### src/rtl/fetch_stage_if.sv
// Fetch-stage bundle: controller strobes, instruction-memory port and IF/ID outputs.
// master = the fetch stage, slave = controller/memory/decode side.
interface fetch_stage_if #(
    parameter int IMEM_AW = 14
);
    logic               stage_reset_n;
    logic               if_id_wren;
    logic               wb_if_wren;
    logic               branch_taken;
    logic [31:0]        branch_target;
    logic [IMEM_AW-1:0] imem_addr;
    logic [31:0]        imem_rdata;
    logic [31:0]        pc;
    logic [31:0]        if_id_pc;
    logic [31:0]        if_id_instr;
    logic               if_id_valid;
    logic               halted;
    logic [31:0]        fault_pc;
    logic [31:0]        instret;

    modport master (
        input  stage_reset_n, if_id_wren, wb_if_wren, branch_taken, branch_target, imem_rdata,
        output imem_addr, pc, if_id_pc, if_id_instr, if_id_valid, halted, fault_pc, instret
    );

    modport slave (
        output stage_reset_n, if_id_wren, wb_if_wren, branch_taken, branch_target, imem_rdata,
        input  imem_addr, pc, if_id_pc, if_id_instr, if_id_valid, halted, fault_pc, instret
    );
endinterface

### src/rtl/fetch_stage.sv
// Instruction-fetch stage: PC register, synchronous IMEM address, IF/ID register
// and a sticky fault latch for misaligned or out-of-range fetch targets.
module fetch_stage #(
    parameter logic [31:0] RESET_PC = 32'h0000_0000,
    parameter int          IMEM_AW  = 14
) (
    input  logic          clk,
    input  logic          reset_n,
    fetch_stage_if.master bus
);
    localparam logic [31:0] NOP        = 32'h0000_0013;
    // Bits above the reachable byte range; any set bit means the target is unmapped.
    localparam logic [31:0] RANGE_MASK = ~((32'h1 << (IMEM_AW + 2)) - 32'h1);

    logic [31:0] pc_q;
    logic [31:0] if_id_pc_q;
    logic [31:0] if_id_instr_q;
    logic        if_id_valid_q;
    logic        halted_q;
    logic [31:0] fault_pc_q;
    logic [31:0] instret_q;

    logic [31:0] candidate;
    logic        cand_fault;

    always_comb begin
        candidate  = bus.branch_taken ? bus.branch_target : pc_q + 32'd4;
        cand_fault = (candidate[1:0] != 2'b00) || ((candidate & RANGE_MASK) != 32'h0);
    end

    // NOTE: reset_n is sampled only on clk (synchronous), so it is not in the sensitivity list.
    always_ff @(posedge clk) begin
        if (!reset_n) begin
            pc_q          <= RESET_PC;
            if_id_pc_q    <= 32'h0;
            if_id_instr_q <= NOP;
            if_id_valid_q <= 1'b0;
            halted_q      <= 1'b0;
            fault_pc_q    <= 32'h0;
            instret_q     <= 32'h0;
        end else if (!bus.stage_reset_n) begin
            pc_q          <= RESET_PC;
            if_id_instr_q <= NOP;
            if_id_valid_q <= 1'b0;
        end else begin
            // NOTE: non-blocking updates let a same-cycle capture see the pre-commit pc_q.
            if (bus.if_id_wren) begin
                if_id_instr_q <= bus.imem_rdata;
                if_id_pc_q    <= pc_q;
                if_id_valid_q <= !halted_q;
            end
            if (bus.wb_if_wren && !halted_q) begin
                if (cand_fault) begin
                    halted_q   <= 1'b1;
                    fault_pc_q <= candidate;
                end else begin
                    pc_q      <= candidate;
                    instret_q <= instret_q + 32'd1;
                end
            end
        end
    end

    assign bus.imem_addr   = pc_q[IMEM_AW+1:2];
    assign bus.pc          = pc_q;
    assign bus.if_id_pc    = if_id_pc_q;
    assign bus.if_id_instr = if_id_instr_q;
    assign bus.if_id_valid = if_id_valid_q;
    assign bus.halted      = halted_q;
    assign bus.fault_pc    = fault_pc_q;
    assign bus.instret     = instret_q;
endmodule

### src/flat_wrapper.sv
// flat-port wrapper written by rule: the top's interface ports become plain ports
module fetch_stage_flat 
#(
    parameter logic [31:0] RESET_PC = 32'h0000_0000,
    parameter int          IMEM_AW  = 14
)
  (clk, reset_n, bus_stage_reset_n, bus_if_id_wren, bus_wb_if_wren, bus_branch_taken, bus_branch_target, bus_imem_rdata, bus_imem_addr, bus_pc, bus_if_id_pc, bus_if_id_instr, bus_if_id_valid, bus_halted, bus_fault_pc, bus_instret);
  fetch_stage_if #(.IMEM_AW(IMEM_AW)) bus_i ();
  input  logic clk;
  input  logic reset_n;
  input wire logic [$bits(bus_i.stage_reset_n)-1:0] bus_stage_reset_n;
  input wire logic [$bits(bus_i.if_id_wren)-1:0] bus_if_id_wren;
  input wire logic [$bits(bus_i.wb_if_wren)-1:0] bus_wb_if_wren;
  input wire logic [$bits(bus_i.branch_taken)-1:0] bus_branch_taken;
  input wire logic [$bits(bus_i.branch_target)-1:0] bus_branch_target;
  input wire logic [$bits(bus_i.imem_rdata)-1:0] bus_imem_rdata;
  output wire logic [$bits(bus_i.imem_addr)-1:0] bus_imem_addr;
  output wire logic [$bits(bus_i.pc)-1:0] bus_pc;
  output wire logic [$bits(bus_i.if_id_pc)-1:0] bus_if_id_pc;
  output wire logic [$bits(bus_i.if_id_instr)-1:0] bus_if_id_instr;
  output wire logic [$bits(bus_i.if_id_valid)-1:0] bus_if_id_valid;
  output wire logic [$bits(bus_i.halted)-1:0] bus_halted;
  output wire logic [$bits(bus_i.fault_pc)-1:0] bus_fault_pc;
  output wire logic [$bits(bus_i.instret)-1:0] bus_instret;
  assign bus_i.stage_reset_n = bus_stage_reset_n;
  assign bus_i.if_id_wren = bus_if_id_wren;
  assign bus_i.wb_if_wren = bus_wb_if_wren;
  assign bus_i.branch_taken = bus_branch_taken;
  assign bus_i.branch_target = bus_branch_target;
  assign bus_i.imem_rdata = bus_imem_rdata;
  assign bus_imem_addr = bus_i.imem_addr;
  assign bus_pc = bus_i.pc;
  assign bus_if_id_pc = bus_i.if_id_pc;
  assign bus_if_id_instr = bus_i.if_id_instr;
  assign bus_if_id_valid = bus_i.if_id_valid;
  assign bus_halted = bus_i.halted;
  assign bus_fault_pc = bus_i.fault_pc;
  assign bus_instret = bus_i.instret;
  fetch_stage #(.RESET_PC(RESET_PC), .IMEM_AW(IMEM_AW)) u_core (.clk(clk), .reset_n(reset_n), .bus(bus_i));
endmodule
### config.mk
export PLATFORM = ihp-sg13g2
export DESIGN_NAME = fetch_stage_flat
export DESIGN_NICKNAME = d
export VERILOG_FILES = /design/src/rtl/fetch_stage_if.sv /design/src/rtl/fetch_stage.sv /design/src/flat_wrapper.sv
export SDC_FILE = /design/constraint.sdc
export NUM_CORES = 1
export LEC_CHECK = 0
export ABC_AREA = 1
export BUFFER_PORTS_ARGS = -buffer_cell sg13g2_buf_2
export CORE_MARGIN = 20
export CORE_UTILIZATION = 57
export DETAILED_ROUTE_END_ITERATION = 10
export HOLD_SLACK_MARGIN = 0.05
export PLACE_DENSITY = 0.95
export SLEW_MARGIN = 5
export SYNTH_ARGS = -nofsm -noshare
export SYNTH_HDL_FRONTEND = slang
export SYNTH_SLANG_ARGS = --single-unit
### constraint.sdc
create_clock -name clk -period 7.4 [get_ports clk]
set_clock_uncertainty 0.2 [all_clocks]
set_input_delay 0.37 -clock clk [delete_from_list [all_inputs] [get_ports clk]]
set_output_delay 0.37 -clock clk [all_outputs]
set_load 0.05 [all_outputs]
### ihp-sg13g2_excerpts/config.mk
# Some lines of ihp-sg13g2/config.mk
# The design's config.mk overrides what is set with ?=.
export DONT_USE_CELLS += \
sg13g2_lgcp_1 \
sg13g2_sighold \
sg13g2_slgcp_1 \
sg13g2_dfrbp_2
export IO_PLACER_V ?= Metal2
export IO_PLACER_H ?= Metal3
export CORE_MARGIN ?= 17.5
export PLACE_DENSITY ?= 0.65
export MIN_ROUTING_LAYER    ?= Metal2
export MAX_ROUTING_LAYER    ?= Metal5
### ihp-sg13g2_excerpts/tech.lef
# Some lines of ihp-sg13g2/lef/sg13g2_tech.lef
LAYER Metal2
  TYPE ROUTING ;
  DIRECTION VERTICAL ;
  PITCH 0.48 ;
  WIDTH 0.20 ;
END Metal2
LAYER Metal3
  TYPE ROUTING ;
  DIRECTION HORIZONTAL ;
  PITCH 0.42 ;
  WIDTH 0.20 ;
END Metal3
LAYER Metal4
  TYPE ROUTING ;
  DIRECTION VERTICAL ;
  PITCH 0.48 ;
  WIDTH 0.20 ;
END Metal4
LAYER Metal5
  TYPE ROUTING ;
  DIRECTION HORIZONTAL ;
  PITCH 0.42 ;
  WIDTH 0.20 ;
END Metal5
# Some lines of ihp-sg13g2/lef/sg13g2_stdcell.lef
SITE CoreSite
  CLASS CORE ;
  SIZE 0.48 BY 3.78 ;
END CoreSite
### ihp-sg13g2_excerpts/setRC.tcl
# Some lines of ihp-sg13g2/setRC.tcl
# Resistance in kohm and capacitance in pF, per um of wire. Final timing uses extracted values instead.
set_layer_rc -layer Metal2 -resistance 2.53519E-03 -capacitance 1.69121E-04
set_layer_rc -layer Metal3 -resistance 1.54329E-03 -capacitance 1.82832E-04
set_layer_rc -layer Metal4 -resistance 6.31424E-04 -capacitance 1.66454E-04
set_layer_rc -layer Metal5 -resistance 6.84051E-04 -capacitance 8.57431E-05
set_wire_rc -signal -resistance 2.07259E-03 -capacitance 1.73072E-04
set_wire_rc -clock -resistance 2.48603E-03 -capacitance 1.44812E-04
### ihp-sg13g2_excerpts/cells.lib
/* Excerpt of the cell library that the flow read, with its values unchanged. It holds, for a
   selection of cell families, the type with the most total area after synthesis (run 1). Some cells
   of the worst setup path after synthesis (run 1) are included. Delay tables are given for some
   arcs of that path. The other tables are samples, cut to their first index points. Other cells,
   attributes and tables are omitted. */
/* ihp-sg13g2/lib/sg13g2_stdcell_typ_1p20V_25C.lib */
library (sg13g2_stdcell_typ_1p20V_25C) {
  delay_model : table_lookup;
  capacitive_load_unit (1,pf);
  leakage_power_unit : "1pW";
  time_unit : "1ns";
  voltage_unit : "1V";
  nom_temperature : 25;
  nom_voltage : 1.2;
  operating_conditions (sg13g2_stdcell_typ_1p20V_25C) {
    process : 1;
    temperature : 25;
    voltage : 1.2;
  }
  lu_table_template (TIMING_DELAY_7x7ds1) {
    variable_1 : input_net_transition;
    variable_2 : total_output_net_capacitance;
  }
  power_lut_template (passive_POWER_7x1ds1) {
    variable_1 : input_transition_time;
  }
  cell (sg13g2_buf_4) {
    area : 14.5152;
    pin (X) {
      direction : "output";
      function : "A";
      max_capacitance : 1.2;
      timing () {
        related_pin : "A";
        timing_sense : positive_unate;
        timing_type : combinational;
        cell_fall (TIMING_DELAY_7x7ds1) {
          index_1 ("0.0186, 0.0966, 0.174, 0.3294, 0.6408, 1.263, 2.5074");
          index_2 ("0.001, 0.0936, 0.156, 0.2592, 0.432, 0.72, 1.2");
          values ( \
            "0.0624446, 0.126646, 0.162059, 0.219971, 0.3164, 0.47678, 0.744084", \
            "0.0998451, 0.165055, 0.200625, 0.258456, 0.354944, 0.515315, 0.782426", \
            "0.124525, 0.191821, 0.227359, 0.285247, 0.381483, 0.541902, 0.809068", \
            "0.159644, 0.231784, 0.267445, 0.325087, 0.421314, 0.581694, 0.848629", \
            "0.206049, 0.287523, 0.324136, 0.381138, 0.476863, 0.636349, 0.903047", \
            "0.260422, 0.356317, 0.393672, 0.451581, 0.546171, 0.704788, 0.970741", \
            "0.316414, 0.433542, 0.476436, 0.536923, 0.632485, 0.792146, 1.05667" \
          );
        }
      }
    }
    pin (A) {
      direction : "input";
      capacitance : 0.00370215;
    }
  }
  cell (sg13g2_dfrbpq_1) {
    area : 48.9888;
    cell_leakage_power : 510.516;
    pin (Q) {
      direction : "output";
      function : "IQ";
      max_capacitance : 0.3;
    }
    pin (CLK) {
      direction : "input";
      capacitance : 0.00276968;
      internal_power () {
        rise_power (passive_POWER_7x1ds1) {
          index_1 ("0.0186, 0.0966");
          values ( \
            "0.0110468, 0.0106605" \
          );
        }
      }
    }
    pin (D) {
      direction : "input";
      capacitance : 0.00141962;
    }
    pin (RESET_B) {
      direction : "input";
      capacitance : 0.00508666;
    }
    ff (IQ,IQN) {
      clear : "RESET_B'";
      clocked_on : "CLK";
      next_state : "D";
    }
  }
  cell (sg13g2_nand2_1) {
    area : 7.2576;
    cell_leakage_power : 81.2456;
    pin (Y) {
      direction : "output";
      function : "!(A*B)";
      max_capacitance : 0.3;
    }
    pin (A) {
      direction : "input";
      capacitance : 0.00288593;
    }
    pin (B) {
      direction : "input";
      capacitance : 0.00297812;
    }
  }
  cell (sg13g2_nor2_1) {
    area : 7.2576;
    cell_leakage_power : 82.9235;
    pin (Y) {
      direction : "output";
      function : "!(A+B)";
      max_capacitance : 0.3;
    }
    pin (A) {
      direction : "input";
      capacitance : 0.00304068;
    }
    pin (B) {
      direction : "input";
      capacitance : 0.00291906;
    }
  }
  cell (sg13g2_nor3_2) {
    area : 16.3296;
    pin (Y) {
      direction : "output";
      function : "!(A+B+C)";
      max_capacitance : 0.6;
      timing () {
        related_pin : "B";
        timing_sense : negative_unate;
        timing_type : combinational;
        cell_rise (TIMING_DELAY_7x7ds1) {
          index_1 ("0.0186, 0.0966, 0.174, 0.3294, 0.6408, 1.263, 2.5074");
          index_2 ("0.001, 0.0468, 0.078, 0.1296, 0.216, 0.36, 0.6");
          values ( \
            "0.0646975, 0.269395, 0.406645, 0.633352, 1.01275, 1.64505, 2.69874", \
            "0.0892436, 0.298488, 0.43628, 0.663492, 1.04352, 1.67575, 2.72967", \
            "0.103805, 0.324675, 0.46273, 0.689967, 1.07028, 1.70316, 2.75697", \
            "0.121817, 0.374676, 0.516109, 0.744561, 1.12484, 1.75806, 2.81241", \
            "0.144463, 0.459076, 0.61494, 0.853322, 1.23753, 1.87139, 2.92623", \
            "0.178861, 0.584793, 0.771326, 1.04058, 1.44919, 2.09473, 3.1501", \
            "0.233236, 0.762208, 1.00207, 1.33103, 1.8054, 2.50736, 3.5984" \
          );
        }
      }
    }
    pin (A) {
      direction : "input";
      capacitance : 0.00575969;
    }
    pin (B) {
      direction : "input";
      capacitance : 0.0057518;
    }
    pin (C) {
      direction : "input";
      capacitance : 0.00557185;
    }
  }
}
-- Yosys cells after proc, flatten, opt, wreduce, memory -nomap -nowiden
Index checks and enable logic that the tools add are counted.
- add/sub/neg operators: 2
- multiply operators: 0
- div/mod/pow operators: 0
- $lt $le $gt $ge: 0
- equal/unequal tests: 0
- shifts and indexed selects: 0
- muxes and demuxes: 1
- bitwise operators: 1
- reductions and logical operators: 10
- operators with widths (kind ; number):
    $add A32 B1 Y32 const B ; 1
    $add A32 B3 Y32 const B ; 1
    $mux W32 ; 1
    $reduce_bool A32 Y1 ; 1
    $reduce_and A2 Y1 ; 3
    $reduce_and A3 Y1 ; 2
    $reduce_bool A2 Y1 ; 1
    $logic_and A1 B1 Y1 ; 1
    $logic_not A1 Y1 ; 1
    $logic_or A1 B1 Y1 ; 1
    $not A1 Y1 ; 1
- register bits: 162
- latch bits: 0
- memory bits (writable): 0
- memory bits (read-only): 0
- input port bits: 70
- output and inout bits: 176
- logic and storage cells: 21
- memories kept: 0

-- Longest topological paths before layout
Gate-level depths: netlist (run 1).
- depth in word-level cells: 6
- mapped depth: 28
- gate-level depth less buffers: 26

-- Worst setup path before layout (run 1)
OpenSTA, ideal clock, no wires.
- kind: reg-to-reg
- start: reg u_core.pc_q[2] (netlist: u_core.bus.pc[2])
- end: reg u_core.pc_q[11] (netlist: u_core.bus.pc[11])
- setup time: 0.121 ns
- arrival time: 2.941 ns
- required time: 7.079 ns
- slack: 4.138 ns
- cell stages (with the launch flop): 26
- path buffers: 3
- period minus slack after synthesis: 3.262 ns
- cells stage by stage: dfrbpq_1 -> nand2_2 -> nor3_2 -> nand4_1 -> nor3_2 -> nand4_1 -> nor3_2 -> nand3_1 -> nor3_2 -> nand3_1 -> nor3_2 -> nand3_1 -> nor2_2 -> nand2b_2 -> nor2_2 -> xnor2_1 -> nand2_1 -> nand2_1 -> nor3_2 -> buf_2 -> nand3_1 -> buf_4 -> inv_2 -> buf_8 -> nor2_1 -> nor2_1
- longest elaborated chain between the ends: 6
- RTL lines (element ; line ; RTL):
    start, declared ; fetch_stage.sv:15 ; logic [31:0] pc_q;
    start signal, assigned ; fetch_stage.sv:57 ; pc_q <= candidate;
    $add A32 B3 Y32 (*) ; fetch_stage.sv:27 ; candidate = bus.branch_taken ? bus.branch_target : pc_q + 32'd4;
    $mux W32 (*) ; fetch_stage.sv:27 ;
    $reduce_bool A32 Y1 ; fetch_stage.sv:28 ; cand_fault = (candidate[1:0] != 2'b00) || ((candidate & RANGE_MASK) != 32'h0);
    $logic_or A1 B1 Y1 ; fetch_stage.sv:28 ;
    $not A1 Y1 (no source line) ; -- ;
    $reduce_and A2 Y1 (no source line) ; -- ;
Every way passes the cells marked *; elsewhere a longest branch is shown, timed or not.
A chain may end at the register's enable or synchronous reset.

-- Worst setup path after layout (run 1)
- start: reg u_core.pc_q[2] (netlist: u_core.bus.pc[2])
- end: reg u_core.fault_pc_q[7] (netlist: u_core.bus.fault_pc[7])
- longest elaborated chain between the ends: 5
- RTL lines (element ; line ; RTL):
    $add A32 B3 Y32 (*) ; fetch_stage.sv:27 ;
    $mux W32 (*) ; fetch_stage.sv:27 ;
    $reduce_bool A32 Y1 ; fetch_stage.sv:28 ;
    $logic_or A1 B1 Y1 ; fetch_stage.sv:28 ;
    $reduce_and A3 Y1 (no source line) ; -- ;
    end signal, assigned ; fetch_stage.sv:55 ; fault_pc_q <= candidate;
    end, declared ; fetch_stage.sv:20 ; logic [31:0] fault_pc_q;
Marks and branches as above.

-- The excerpt's cells in the synthesized netlist (run 1)
- cells by type (cell type ; number ; area (um2)):
    dfrbpq_1 ; 162 ; 7936.2
    nand2_1 ; 161 ; 1168.5
    nor2_1 ; 147 ; 1066.9
    nor3_2 ; 7 ; 114.3
    buf_4 ; 5 ; 72.6
    types not in the excerpt (24) ; 547 ; 4688.3
    all cells ; 1029 ; 15046.7

-- Slew, load and delay along the worst setup path after synthesis (run 1)
OpenSTA, ideal clock, no wires.
- kind: reg-to-reg
- launch clock arrival: 0.0000 ns
- arc by arc (cell type ; pins ; edge in and out ; input transition (ns) ; load (pF) ; arc delay (ns)):
    dfrbpq_1 ; CLK -> Q ; rise -> rise ; 0.0000 ; 0.0639 ; 0.3252
    nand2_2 ; A -> Y ; rise -> fall ; 0.2655 ; 0.0176 ; 0.1310
    nor3_2 ; C -> Y ; fall -> rise ; 0.1022 ; 0.0118 ; 0.1212
    nand4_1 ; A -> Y ; rise -> fall ; 0.1200 ; 0.0139 ; 0.1987
    nor3_2 ; C -> Y ; fall -> rise ; 0.2095 ; 0.0148 ; 0.1600
    nand4_1 ; A -> Y ; rise -> fall ; 0.1514 ; 0.0111 ; 0.1849
    nor3_2 ; C -> Y ; fall -> rise ; 0.1856 ; 0.0088 ; 0.1250
    nand3_1 ; A -> Y ; rise -> fall ; 0.1146 ; 0.0140 ; 0.1612
    nor3_2 ; C -> Y ; fall -> rise ; 0.1628 ; 0.0058 ; 0.1058
    nand3_1 ; A -> Y ; rise -> fall ; 0.0945 ; 0.0143 ; 0.1562
    nor3_2 ; C -> Y ; fall -> rise ; 0.1635 ; 0.0088 ; 0.1207
    nand3_1 ; A -> Y ; rise -> fall ; 0.1115 ; 0.0112 ; 0.1411
    [2 not listed] ; -- ; -- ; -- ; -- ; --
    nor2_2 ; B -> Y ; fall -> rise ; 0.0550 ; 0.0080 ; 0.0640
    xnor2_1 ; B -> Y ; rise -> fall ; 0.0570 ; 0.0028 ; 0.0627
    nand2_1 ; A -> Y ; fall -> rise ; 0.0430 ; 0.0029 ; 0.0354
    nand2_1 ; A -> Y ; rise -> fall ; 0.0429 ; 0.0114 ; 0.0836
    nor3_2 ; B -> Y ; fall -> rise ; 0.0787 ; 0.0027 ; 0.0912
    buf_2 ; A -> X ; rise -> rise ; 0.0628 ; 0.0257 ; 0.1154
    nand3_1 ; A -> Y ; rise -> fall ; 0.0640 ; 0.0036 ; 0.0750
    buf_4 ; A -> X ; fall -> fall ; 0.0654 ; 0.0232 ; 0.1004
    inv_2 ; A -> Y ; fall -> rise ; 0.0340 ; 0.0156 ; 0.0438
    buf_8 ; A -> X ; rise -> rise ; 0.0412 ; 0.0298 ; 0.0782
    nor2_1 ; B -> Y ; rise -> fall ; 0.0292 ; 0.0031 ; 0.0299
    nor2_1 ; A -> Y ; fall -> rise ; 0.0657 ; 0.0014 ; 0.0587
- arrival time: 2.9415 ns
- required time: 7.0792 ns
- slack: 4.1377 ns

==> results of run 1 <==
==> repair_timing <==
action | CTS | global route
gates resized for setup | 0 | 0
setup endpoints to repair | 0 | 0
hold buffers | 35 | 0
endpoints found under the hold margin | 34 | 0
==> worst max-delay path, stage by stage (launching register included) <==
cell and delay, ns:
dfrbpq_1 0.22, nand2_2 0.11, nor3_2 0.17, nand4_1 0.30, nor3_2 0.20, nand4_1 0.22
nor3_2 0.15, nand3_1 0.23, nor3_2 0.15, nand3_1 0.21, nor3_2 0.19, nand3_1 0.20
nor2_2 0.15, nand2b_2 0.10, nor2_2 0.11, nand2_1 0.11, xnor2_1 0.17, a21oi_2 0.09
nand3_1 0.33, buf_1 0.22, buf_1 0.20, buf_1 0.16, buf_1 0.17, nand3_1 0.06
nand2_1 0.06, nor2_1 0.07
==> layout by cell type, fill, tap and decap left out, types with 2 or more instances in the layout <==
cell,synthesis,layout
a21oi_2,2,2
nor3_1,36,36
nor2b_1,22,22
nand2_1,161,161
nor2_2,6,6
nand2_2,3,3
dlygate4sd3_1,0,35
nand3_1,53,53
inv_1,108,110
a21oi_1,105,105
nor3_2,7,7
buf_8,3,33
buf_2,12,245
and3_1,2,2
o21ai_1,75,75
inv_2,3,3
a22oi_1,4,4
nand2b_1,2,2
buf_1,58,87
tiehi,1,162
buf_16,0,16
dfrbpq_1,162,162
and2_1,2,2
xnor2_1,13,13
nor2_1,147,147
nand4_1,33,33
==> kinds of logic after synthesis <==
group / after synthesis / synth area share
flops: 162 / 0.527
simple gates: 477 / 0.260
xor+xnor: 13 / 0.0125
compound gates: 186 / 0.113
other cells: 1 / 0.000482
buf+inv: 190 / 0.0860
==> report_power, final <==
group	switching, mW	total [mW]	internal [mW]
Combinational	0.129	0.188	0.0587
Clock	0.300	0.941	0.642
Sequential	0.0107	1.23	1.22
Total	0.439	2.36	1.92
==> stage by stage <==
step	setup slack, ns	area [um^2]
2_1_floorplan	4.14	16200
3_5_place_dp	3.19	18400
4_1_cts	3.07	20500
6_report	2.71	20500
3_3_place_gp	3.48	18400
5_1_grt	2.37	20500
==> layout make-up <==
cell class	instances	area, um^2	area share
Multi-Input combinational cell	676	5810	0.284
Clock buffer	49	1500	0.0734
Timing Repair Buffer	367	3430	0.167
Inverter	112	621	0.0303
Tie cell	162	1180	0.0574
Clock inverter	2	10.9	0.000531
Sequential cell	162	7940	0.387
==> flip-flops by register name (all words and copies together) (netlist names) <==
name                    count
u_core.bus.pc              32
u_core.bus.if_id_valid      1
u_core.bus.halted           1
u_core.bus.fault_pc        32
u_core.bus.instret         32
u_core.bus.if_id_instr     32
u_core.bus.if_id_pc        32
==> how the worst min path moves through the flow <==
stage                            endpoint                  startpoint  slack (ns)
2_1_floorplan  u_core.bus.if_id_instr[31]  u_core.bus.if_id_instr[31]        0.21
3_3_place_gp   u_core.bus.if_id_instr[31]  u_core.bus.if_id_instr[31]        0.08
3_5_place_dp   u_core.bus.if_id_instr[16]  u_core.bus.if_id_instr[16]        0.08
4_1_cts           u_core.bus.if_id_pc[11]           bus_stage_reset_n        0.08
5_1_grt            u_core.bus.instret[15]      u_core.bus.instret[15]        0.11
6_report       u_core.bus.if_id_instr[27]  u_core.bus.if_id_instr[27]        0.09
==> per-layer routing <==
metal   wire, um  share of wire  up-vias  global-route usage
Metal1         -              -     4278                   -
Metal2     21200           0.50     4218               0.357
Metal3     16700           0.39      661               0.185
Metal4      4630           0.11       16              0.0175
Metal5        47         0.0011        -                   0
==> results_dict.tcl, run 1 <==
set metrics [dict create \
    status "finished, violations left" \
    violations "max-fanout violations" \
    grt_pass1_vias 8486 \
    worstMarginPinSlew_ns 0.378 \
    synth-seq-area-share 0.527 \
    numClockSinks 162 \
    synth_most_common_cell "dfrbpq_1" \
    ys_top_cells_by_area "dfrbpq_1, nand2_1, nor2_1" \
    period_share 0.633 \
    drive_above_1_share 0.208 \
    power.total_mw 2.36 \
    slew_viol_final 0 \
    cp.arrival_ns 4.73 \
    endpoint "u_core.bus.fault_pc[7]" \
    crit_type "reg -> reg" \
    start_kind "flop" \
    tritoncts "built" \
    r2r-end "u_core.bus.fault_pc[7]" \
    grt_usage 0.135 \
    peakVddDrop_mv 1.83 \
    fin_setup_tns_ns 0 \
    fin_util 0.795 \
    synth_cells 1029 \
    ys_dominant_reg_cell "dfrbpq_1" \
    clock_latency_ns 0.37 \
    vias 9173 \
    die_height_um 202 \
    syn_to_final_growth_pct 36.1 \
    die-width_um 202 \
    num_antenna_cells 0 \
    ys_top_cells_by_count "dfrbpq_1, nand2_1, nor2_1" \
    max_cap_violations 0 \
    vias_per_cell 6.00 \
    wire_per_inst_um 27.9 \
    power.density_mw_per_mm2 115 \
    start_util 0.584 \
    worst-endpoint-required_ns 7.44 \
    finalSetupViolations 0 \
    period_minus_slack_ns 4.69 \
    ff2ff_path_depth 25 \
    dieArea_mm2 0.0410 \
    maxSlewHeadroom 0.849 \
    crit_path_end_kind "flop" \
    cts_buffer_depth 3 \
    htree_levels 5 \
    drc 0 \
    drv_fanout 1 \
    drtIter0Drc 818 \
    final_nets 1600 \
    grt_overflow 0 \
    core_mm2 0.0258 \
    drtAntennaViolNets 0 \
    synth_warnings 1 \
    instances_no_fill 1530 \
    ioPinCount 246 \
    cts_inserted_buffers 49 \
    path_clk_slew_ns 0.03 \
    post-cts-setup-buffers 0 \
    taps 0 \
    gp_congestion 0.574 \
    cts_root_buffer "buf_8" \
    antenna_found_initial 0 \
    grt_pass1_wl_um 62800 \
    final_hold_viol_count 0 \
    max_freq_mhz 213 \
    worstHoldPathCells 2 \
    synth_top_area_frac 0.527 \
    drt-total-wl_um 42600 \
    hpwl_um 30500 \
    hold_class "reg -> reg" \
    post-place-cells 1444 \
    grt_max_degree 17 \
    whs_ns 0.0928 \
    r2r_slack_ns 2.71 \
    cp-startpoint "u_core.bus.pc[2]" \
    synth_top_area_cell "dfrbpq_1" \
    postSynthAreaPerCell_um2 14.6 \
    fillers 954 \
    r2r_start "u_core.bus.pc[2]" \
    detail_route.first_pass.iterations 6 \
    synth_seq_cells 162 \
    power_leakage_nw 497 \
    rsz0062_at_grt "no" \
    syn_area_mm2 0.0150 \
    fp-row-count 42 \
    port_buffers 245 \
    critPathMaxFanout 8 \
    synth_cell_types 29 \
]
Note: power is estimated with default switching activity, not from simulation.
==> run 2: changes to the inputs <==
- CORE_UTILIZATION: 57 -> 49
- PLACE_DENSITY: 0.95 -> 0.88
- clock period: 7.4 -> 4.3 ns (I/O delays scaled with it)
==> results_dict.tcl, run 2 (same netlist as run 1, synthesis figures left out) <==
set metrics [dict create \
    max_freq_mhz 253 \
    worst-endpoint-required_ns 4.34 \
    violations "max-fanout violations" \
    setup_slack_ns 0.343 \
    tritoncts "built" \
    vias_per_cell 5.63 \
    clock_latency_ns 0.37 \
    worst_path_largest_cell_delay_ns 0.24 \
    cts_resized 0 \
    whs_ns 0.0520 \
    die_height_um 215 \
    period_share 0.920 \
    vias 8788 \
    power.density_mw_per_mm2 194 \
    num_antenna_cells 0 \
    crit_slowest_cell "dfrbpq_1" \
    cp.arrival_ns 4.00 \
    grt_overflow 0 \
    worstMarginPinSlew_ns 0.260 \
    drt-total-wl_um 41400 \
    mostFrequentLayoutCells "buf_2, dfrbpq_1, tiehi, nand2_1, nor2_1" \
    antenna_found_initial 0 \
    drc 0 \
    cts_inserted_buffers 49 \
    start_kind "flop" \
    final_nets 1630 \
    slew_viol_final 0 \
    cts_root_buffer "buf_8" \
    status "finished, violations left" \
    final_hold_viol_count 0 \
    grt_pass1_vias 8518 \
    grt_max_degree 17 \
    critPathMaxFanout 8 \
    gp_congestion 0.563 \
    ioPinCount 246 \
    dieArea_mm2 0.0463 \
    taps 0 \
    rsz0062_at_grt "no" \
    hpwl_um 30300 \
    maxSlewHeadroom 0.896 \
    grt_usage 0.118 \
    r2r_slack_ns 0.34 \
    crit_path_end_kind "flop" \
    drtAntennaViolNets 0 \
    port_buffers 245 \
    fp-row-count 45 \
    fin_setup_tns_ns 0 \
    drive_above_1_share 0.205 \
    grt_pass1_wl_um 61200 \
    cpMostUsedCell "nor3_2" \
    finalSetupViolations 0 \
    crit_type "reg -> reg" \
    syn_to_final_growth_pct 39.2 \
    htree_levels 5 \
    crit_path_cell_trace "nand2_2 -> nor3_2 -> nand4_1 -> buf_2 -> nor3_2 -> nand4_1 -> nor3_2 -> nand3_1 -> nor3_2 -> nand3_1 -> nor3_2 -> nand3_1 -> nor2_2 -> nand2b_2 -> nor2_2 -> xnor2_1 -> nand2_1 -> nand2_1 -> nor3_2 -> buf_1 -> buf_1 -> buf_1 -> nand4_1 -> a21oi_1" \
    post-place-ws_ns 0.376 \
    peakVddDrop_mv 3.83 \
    numClockSinks 162 \
    power_leakage_nw 705 \
    start_util 0.506 \
    cts_buffer_depth 3 \
    drtIter0Drc 523 \
    path_clk_slew_ns 0.03 \
    mostFrequentLayoutCell "buf_2" \
    core_mm2 0.0297 \
    period_minus_slack_ns 3.96 \
    drv_fanout 1 \
    die-width_um 215 \
    wire_per_inst_um 26.5 \
    detail_route.first_pass.iterations 5 \
    hold_class "in -> reg" \
    max_cap_violations 0 \
]
[run 2: changes by cell type in the layout (fill, tap and decap cells not counted), sizes merged]
cell and delta:
buf +4, dlygate4sd3 +26
[run 2: timing repair]
action | CTS | global route
endpoints found under the hold margin | 93 | 0
setup buffers | 0 | 5
hold buffers | 61 | 0
setup endpoints to repair | 0 | 36
[run 2: layout make-up]
| class | instances | area (um^2) |
|---|---|---|
| Fill cell | 1346 | 8780 |
| Sequential cell | 162 | 7940 |
| Multi-Input combinational cell | 676 | 5810 |
| Timing Repair Buffer | 397 | 3880 |
| Clock buffer | 49 | 1500 |
| Tie cell | 162 | 1180 |
| Inverter | 112 | 621 |
| Clock inverter | 2 | 10.9 |
[run 2: final timing paths]
kind,from,to,depth (start not counted)
hold / removal,bus_branch_target[1],u_core.bus.fault_pc[1],5
setup reg to reg,u_core.bus.pc[2],u_core.bus.instret[29],24
hold reg to reg,u_core.bus.if_id_instr[1],u_core.bus.if_id_instr[1],2
setup / recovery,u_core.bus.pc[2],u_core.bus.instret[29],24
[run 2: metal layers]
| metal | vias to the layer above | part of all wire | global-route usage | wire [um] |
|---|---|---|---|---|
| Metal2 | 3966 | 0.52 | 0.307 | 21500 |
| Metal1 | 4361 | - | - | - |
| Metal4 | 4 | 0.091 | 0.0167 | 3760 |
| Metal3 | 457 | 0.39 | 0.166 | 16100 |
| Metal5 | - | 0.00017 | 0 | 7 |
[run 2: power breakdown]
part,internal (mW),switching [mW],total (mW)
Combinational,0.113,0.219,0.332
Sequential,2.10,0.0201,2.12
Clock,1.10,0.506,1.61
[run 2: worst max-delay path, delay by kind of cell (launching register included)]
family / cells / cell delay, ns
simple gates: 18 / 2.55
compound gates: 1 / 0.10
flops: 1 / 0.24
xor+xnor: 1 / 0.07
buf+inv: 4 / 0.67
[run 2: through the flow]
step	cells	power, mW	util	area (um^2)
3_5_place_dp	1443	2.42	0.619	18400
5_1_grt	1560	4.17	0.705	20900
3_3_place_gp	1443	2.41	0.619	18400
6_report	1560	4.06	0.705	20900
2_1_floorplan	1190	2.32	-	16200
4_1_cts	1555	4.05	0.703	20900
